`src/rtl/tdm_pkg.sv`:
```
// Shared definitions for the TDM link: channel count, slot-index width,
// and the receive-side framing state encoding.
package tdm_pkg;

  localparam int CH   = 8;
  localparam int SELW = 3;

  // Slot index type, also used by the transmit-side mux sequencer.
  typedef logic [SELW-1:0] slot_t;

  typedef enum logic {
    HUNT = 1'b0,
    RUN  = 1'b1
  } state_e;

endpackage

```
`src/rtl/tdm_slot_ctr.sv`:
```
// Wrapping slot counter for the TDM receiver. It drives the slot index
// (sel) that the next strobed bit will occupy.
// Control priority: reset, clear, load-to-1, advance.
module tdm_slot_ctr #(
  parameter int SELW = 3
) (
  input  logic            clk_i,
  input  logic            rst_i,
  input  logic            clr_i,
  input  logic            load1_i,
  input  logic            adv_i,
  output logic [SELW-1:0] sel_o
);

  logic [SELW-1:0] sel_q, sel_d;

  // Next slot index; advancing past the last slot wraps to 0.
  always_comb begin
    sel_d = sel_q;
    if (clr_i)        sel_d = '0;
    else if (load1_i) sel_d = SELW'(1);
    else if (adv_i)   sel_d = sel_q + 1'b1;
  end

  // Slot index register with synchronous reset.
  always_ff @(posedge clk_i) begin
    if (rst_i) sel_q <= '0;
    else       sel_q <= sel_d;
  end

  assign sel_o = sel_q;

endmodule

```
`src/rtl/tdm_demux8.sv`:
```
// Receive-side TDM demultiplexer. It aligns to the frame-sync marker and
// collects one bit per slot into a shadow register. On the slot-7 bit it
// publishes the complete frame on y together with a one-cycle valid pulse.
module tdm_demux8 #(
  parameter int CH   = 8,
  parameter int SELW = 3
) (
  input  logic            clk,
  input  logic            rst,
  input  logic            din,
  input  logic            en,
  input  logic            sync,
  output logic [CH-1:0]   y,
  output logic            valid,
  output logic [SELW-1:0] sel,
  output logic            locked,
  output logic            err
);
  import tdm_pkg::*;

  localparam logic [SELW-1:0] LAST = SELW'(CH - 1);

  state_e          state_q;
  // Slot CH-1 feeds y directly, so only slots 0..CH-2 need shadow storage.
  logic [CH-2:0]   shadow_q;
  logic [CH-1:0]   y_q;
  logic            valid_q;
  logic            locked_q;
  logic            err_q;

  logic            ctr_clr;
  logic            ctr_load1;
  logic            ctr_adv;

  // Slot counter controls. Any qualified sync restarts at slot 1. In RUN,
  // a missing sync or a completed frame clears the counter to 0.
  always_comb begin
    ctr_load1 = en && sync;
    ctr_clr   = 1'b0;
    ctr_adv   = 1'b0;
    if (en && !sync && (state_q == RUN)) begin
      if ((sel == '0) || (sel == LAST)) ctr_clr = 1'b1;
      else                              ctr_adv = 1'b1;
    end
  end

  tdm_slot_ctr #(
    .SELW(SELW)
  ) u_slot_ctr (
    .clk_i  (clk),
    .rst_i  (rst),
    .clr_i  (ctr_clr),
    .load1_i(ctr_load1),
    .adv_i  (ctr_adv),
    .sel_o  (sel)
  );

  // Framing FSM, shadow capture and registered outputs.
  always_ff @(posedge clk) begin
    if (rst) begin
      state_q  <= HUNT;
      shadow_q <= '0;
      y_q      <= '0;
      valid_q  <= 1'b0;
      locked_q <= 1'b0;
      err_q    <= 1'b0;
    end else begin
      valid_q <= 1'b0;
      err_q   <= 1'b0;
      if (en) begin
        unique case (state_q)
          HUNT: begin
            if (sync) begin
              shadow_q[0] <= din;
              locked_q    <= 1'b1;
              state_q     <= RUN;
            end
          end
          RUN: begin
            // A sync always restarts the frame. If it arrives anywhere but
            // slot 0, the partial frame is dropped and flagged.
            if (sync) begin
              shadow_q[0] <= din;
              if (sel != '0) err_q <= 1'b1;
            end else if (sel == '0) begin
              err_q    <= 1'b1;
              locked_q <= 1'b0;
              state_q  <= HUNT;
            end else if (sel == LAST) begin
              y_q     <= {din, shadow_q};
              valid_q <= 1'b1;
            end else begin
              shadow_q[sel] <= din;
            end
          end
          default: state_q <= HUNT;
        endcase
      end
    end
  end

  assign y      = y_q;
  assign valid  = valid_q;
  assign locked = locked_q;
  assign err    = err_q;

endmodule

```
`config.mk`:
```
export PLATFORM = ihp-sg13g2
export DESIGN_NAME = tdm_demux8
export DESIGN_NICKNAME = d
export VERILOG_FILES = /design/src/rtl/tdm_pkg.sv /design/src/rtl/tdm_slot_ctr.sv /design/src/rtl/tdm_demux8.sv
export SDC_FILE = /design/constraint.sdc
export NUM_CORES = 1
export LEC_CHECK = 0
export ABC_CLOCK_PERIOD_IN_PS = 1200
export BUFFER_PORTS_ARGS = -buffer_cell sg13g2_buf_4
export CAP_MARGIN = 10
export CELL_PAD_IN_SITES_DETAIL_PLACEMENT = 1
export CELL_PAD_IN_SITES_GLOBAL_PLACEMENT = 1
export CORE_UTILIZATION = 46
export CTS_BUF_LIST = sg13g2_buf_4
export DETAILED_ROUTE_END_ITERATION = 6
export PLACE_DENSITY = 0.82
export SETUP_SLACK_MARGIN = 0.2
export SYNTH_ARGS = -nofsm -noshare
export SYNTH_HDL_FRONTEND = slang
export SYNTH_HIERARCHICAL = 1
export SYNTH_SLANG_ARGS = --single-unit
```
`constraint.sdc`:
```
create_clock -name clk -period 1.2 [get_ports clk]
set_clock_uncertainty 0.1 [all_clocks]
set_input_delay 0.06 -clock clk [delete_from_list [all_inputs] [get_ports clk]]
set_output_delay 0.06 -clock clk [all_outputs]
set_load 0.01 [all_outputs]
```
Word-level counts from Yosys, hierarchy flattened

Index checks and enable logic that the tools add are counted.

$add $sub $neg: 1
Multiply operators: 0
Divide/modulo/power cells: 0
Order comparisons: 2
Equality and inequality tests: 6
Shifts and indexed selects: 0
Mux-type cells: 26
Bitwise logic cells: 5
Reduce and logical (&&, ||, !) cells: 17

Operator list:

| operator            | number |
|---|---|
| $mux 1              | 21 |
| $reduce_and 5->1    | 2 |
| $reduce_and 4->1    | 2 |
| $bwmux 7            | 1 |
| $ne 3x3->1 const B  | 2 |
| $pmux 1 s2          | 3 |
| $reduce_or 3->1     | 2 |
| $not 1->1           | 5 |
| $reduce_or 5->1     | 1 |
| $logic_and 1x1->1   | 4 |
| $lt 3x4->1 const B  | 1 |
| $ne 2x2->1 const B  | 2 |
| $add 3x1->3 const B | 1 |
| $demux 1 s3         | 1 |
| $eq 3x3->1 const B  | 1 |
| $ge 3x1->1 const B  | 1 |
| $logic_not 3->1     | 1 |
| $reduce_bool 3->1   | 1 |
| $ne 2x1->1 const B  | 1 |
| $reduce_bool 2->1   | 1 |
| $reduce_or 2->1     | 1 |
| $logic_not 1->1     | 1 |
| $logic_or 1x1->1    | 1 |

Bits in registers: 22
Latch bits: 0
RAM bits: 0
ROM bits: 0
Input bits: 5
Output and inout port bits: 14
Word-level logic and storage cells: 66
Memories: 0

Depth between registers and ports, before layout

Depth after elaboration: 9
Depth in mapped cells: 6
Depth with buffers taken out: 6

Modules after synthesis

The synthesis kept the hierarchy.

By module, submodules not included:

| module       | instances | cells an instance | area each (um^2) | seq. area each (um^2) |
|---|---|---|---|---|
| tdm_demux8   | 1         | 86                | 1662.0           | 930.8 |
| tdm_slot_ctr | 1         | 13                | 264.9            | 147.0 |

Worst setup path before layout

No wires, ideal clock.

Kind: reg-to-reg
From: register u_slot_ctr.sel_q[1], in the netlist u_slot_ctr/sel_o[1]
To: register u_slot_ctr.sel_q[2], in the netlist u_slot_ctr/sel_o[2]
Setup time: 0.135 ns
Arrival time: 0.891 ns
Data required time: 0.965 ns
Path slack: 0.074 ns
Cell stages (with the launch flop): 7
Buffers on the path: 0
Period minus slack after synthesis: 1.126 ns
Cells stage by stage: dfrbpq_1 > or3_1 > nand2_1 > nor2_1 > nand3_1 > xor2_1 > nor4_2

Elaborated cells between the ends (all ways): 9
Those cells by class: add/sub (1); eq/ne (1); mux (4); reduce/logical (3)

RTL lines:

| item                                                 | RTL line           | source |
|---|---|---|
| from (decl)                                          | tdm_slot_ctr.sv:15 | `logic [SELW-1:0] sel_q, sel_d;` |
| from (signal assigned)                               | tdm_slot_ctr.sv:28 | `else sel_q <= sel_d;` |
| $eq 3x3->1 / $logic_not 3->1 (equally long branches) | tdm_demux8.sv:42   | `if ((sel == '0) \|\| (sel == LAST)) ctr_clr = 1'b1;` |
| $logic_or 1x1->1 *                                   | tdm_demux8.sv:42   |  |
| $mux 1 *                                             | tdm_demux8.sv:42   |  |
| $mux 1 *                                             | tdm_demux8.sv:41   | `if (en && !sync && (state_q == RUN)) begin` |
| via ctr_adv                                          | tdm_demux8.sv:33   | `logic ctr_adv;` |

The timed path passes the listed nets; every way through them passes the cells marked *.
A chain may end at the register's enable or synchronous reset.

Final worst setup path

From: register state_q
To: register u_slot_ctr.sel_q[2], in the netlist u_slot_ctr/sel_o[2]

Elaborated cells between the ends (all ways): 4
Those cells by class: mux (2); reduce/logical (2)

RTL lines:

| item                   | RTL line         | source |
|---|---|---|
| from (decl)            | tdm_demux8.sv:23 | `state_e state_q;` |
| from (signal assigned) | tdm_demux8.sv:61 | `state_q <= HUNT;` |
| from (signal assigned) | tdm_demux8.sv:76 | `state_q <= RUN;` |
| from (signal assigned) | tdm_demux8.sv:88 | `state_q <= HUNT;` |
| $logic_and 1x1->1      | tdm_demux8.sv:41 |  |
| $mux 1                 | tdm_demux8.sv:41 |  |
| via ctr_adv            | tdm_demux8.sv:33 |  |

The timed path passes the listed nets, and every way through them passes these cells.

==> run metrics <==
Worst Path Required=between 1 and 1.5 ns; sequential area share after synthesis=a little under three fifths; P&R area growth vs syn=44.82%; I/O Buffers=18; nets@finish=176; Vias per Instance=5.535; top post-synthesis cells by area=dfrbpq_1 56%, mux2_1 13%, nor2b_1 7.5%, nor3_1 3.8%, xor2_1 2.3%; Yosys reg bits=22; worst r2r path cells=6; Max stage delay on crit path=0.20 ns; critical path endpoint category=flip-flop; Fillers=242; max-fanout violation count=0; Avg Inst Size Synth=between 15 and 20 sq um; Final Hold Fails=0; post-synthesis cell count=between 90 and 100; share of cells above drive strength 1=between 30% and 40%; DRC viols=0; largest net degree at the start of global routing=9; via count=952; Post-Syn Area=about 1900 sq um; row count=16; starting density of the core=49.53%; outcome=completed; Slew headroom=92.73%; min cycle time layout=approximately 1.1 ns; WHS Path Cells=3; PD cells=between 500 and 600 nW/um^2; period utilization=94.21%; peak supply drop=roughly 4 mV; Clock power frac=~23%; r2r startpoint=state_q; top cell type's share of synthesized area=between 50% and 60%; r2r setup slk=around 0.069 ns; Internal=about 1200 uW; CP max FO=5; WS Path Type=flip-flop to flip-flop; htree depth=2; max-slew violations=0; Worst setup SP type=flip-flop; initial antenna violation count=0; area leader, netlist=dfrbpq_1; net load switching power=between 200 and 250 uW; Logic pwr share=6.4%; Synth cell types=23; core area=3890 sq um; Max Cap Viol=0; DR WL/cell=26.50 um; Clock Sinks=22; Setup Viol. Count Final=0; beginning of the worst hold path=sync; Clock Path Buffers=2; Clock Latency Late Sink=~0.19 ns; cell breakdown of the critical path=nand3b_1 > buf_2 > nor2_2 > nand3_1 > xor2_1 > nor4_2; gr usage total=6.027%; DR pass1 iterations=5; sw frac=roughly 16%; total CTS buffers=5; gpl congestion=0.4704; minimum hold slack=0.02298 ns; antenna-violating nets left=0; Reg power frac=70.5%; GRT Residual Overflow=0; detailed-placement wirelength estimate=2567 um; Worst-Margin Slew=0.1822 ns; # IOs=19; drt total wl=4558 um; top-count cell post-synth=dfrbpq_1; Die Wd=between 90 and 100 um; die height=99.72 um; r2r endpoint=u_slot_ctr/sel_o[2]; Hold Path Class=input pin to flip-flop; fmax=884.5 MHz; diodes inserted=0; Die Area=a little under 10,000 sq um; WHS Endpoint=state_q; top_reg_cell synth=dfrbpq_1; vias in the first global route=984; Worst Path Arrival=approximately 1.1 ns; RSZ-0062 raised after global routing=true; # Taps=0; first-pass GRT wire length=~6500 um; clock transition at the registers of the reported paths=0.05 ns; clock root buffer=buf_4; Slowest-stage cell, CP=dfrbpq_2; Core Util, Final=71.74%; top cells by count, synth=22 x dfrbpq_1, 16 x nor2b_1, 14 x mux2_1; First DRT Iteration DRCs=between 50 and 60; Yosys warnings=4; Static Leakage=0.06774 uW; CTS tree=done
sequential cells by signal, summed over array words and instances (netlist names):
register          count
valid                 1
locked                1
u_slot_ctr/sel_o      3
state_q               1
err                   1
y                     8
shadow_q              7
kinds of logic (layout without fill, tap and decap cells):
family                    after synthesis  after routing  share of synthesized area (%)
DFF                                    22             22                          55.93
buffers and inverters                   7             60                          2.637
xor gates and xnor gates                3              3                          2.260
muxes                                  14             14                          13.18
other                                   2             22                         0.7533
and+or+nand+nor                        44             44                          21.66
AOI/OAI and AO/OA                       7              7                          3.578
metrics by stage:
step	power, uW	TNS, ns	instance area, sq um	std cells	setup slack [ns]
finish	1425	0	2791	172	0.06946
global route	1464	-0.01082	2791	172	-0.01082
CTS	1415	0	2684	169	0.1682
detailed placement	1080	0	2402	143	0.1333
global placement	1079	0	2402	143	0.1805
floorplan	1052	0	2085	119	0.1730
worst max-delay path by stage:
stage,startpoint,to,depth (start not counted)
after floorplan,u_slot_ctr/sel_o[1],y[7],3
after global placement,state_q,shadow_q[3],5
after detailed placement,state_q,u_slot_ctr/sel_o[2],6
after CTS,state_q,u_slot_ctr/sel_o[2],6
after global routing,state_q,u_slot_ctr/sel_o[2],6
final,state_q,u_slot_ctr/sel_o[2],6
layout by cell type, fill, tap and decap left out, types with 2 or more instances in the layout:
| cell type | instances |
|---|---|
| nor3_2 | 6 |
| dlygate4sd3_1 | 4 |
| xor2_1 | 3 |
| buf_4 | 24 |
| nor3_1 | 2 |
| o21ai_1 | 2 |
| buf_8 | 2 |
| nand2_1 | 4 |
| buf_2 | 5 |
| tiehi | 22 |
| dfrbpq_1 | 18 |
| nor2b_1 | 15 |
| nand2_2 | 2 |
| nand2b_1 | 2 |
| a21oi_1 | 3 |
| buf_1 | 18 |
| dfrbpq_2 | 4 |
| nor2_2 | 2 |
| nor4_2 | 3 |
| inv_1 | 7 |
| mux2_1 | 14 |
| nand3_1 | 3 |
layer usage:
layer   track usage [%]  up-vias  routed length [um]
Metal3            8.024       22                1607
Metal4                0        2                 150
Metal1                -      478                   -
Metal5                0        -                  15
Metal2            17.28      450                2785
power groups by stage:
stage / registers (uW) / clock network, uW / logic, uW
after global routing: 1000 / 361 / 101
after global placement: 1020 / 0 / 61.0
after detailed placement: 1020 / 0 / 62.1
after CTS: 1000 / 334 / 77.3
after floorplan: 1020 / 0 / 32.9
final: 1000 / 329 / 91.7
timing repair:
action,4_1_cts,5_1_grt
gates resized for setup,4,11
hold endpoints to repair,5,0
setup buffers,14,3
cloned,0,0
hold buffers,4,0
setup endpoints to repair,16,18
pin swaps,4,2
area by class of cell:
class,instances,area [sq um],share of cell area (%)
Clock buffer,5,72.58,2.601
Clock inverter,3,16.33,0.5852
Inverter,4,21.77,0.7802
Multi-Input combinational cell,68,870.9,31.21
Sequential cell,22,1085,38.88
Tie cell,22,159.7,5.722
Timing Repair Buffer,48,564.3,20.22
critical path: cells and delay by family, from the launching register on:
kind / cells / cell delay (ns)
xor+xnor: 1 / 0.15
buf+inv: 1 / 0.12
flops: 1 / 0.20
simple gates: 4 / 0.42
Power figures use the tool's default switching activity.
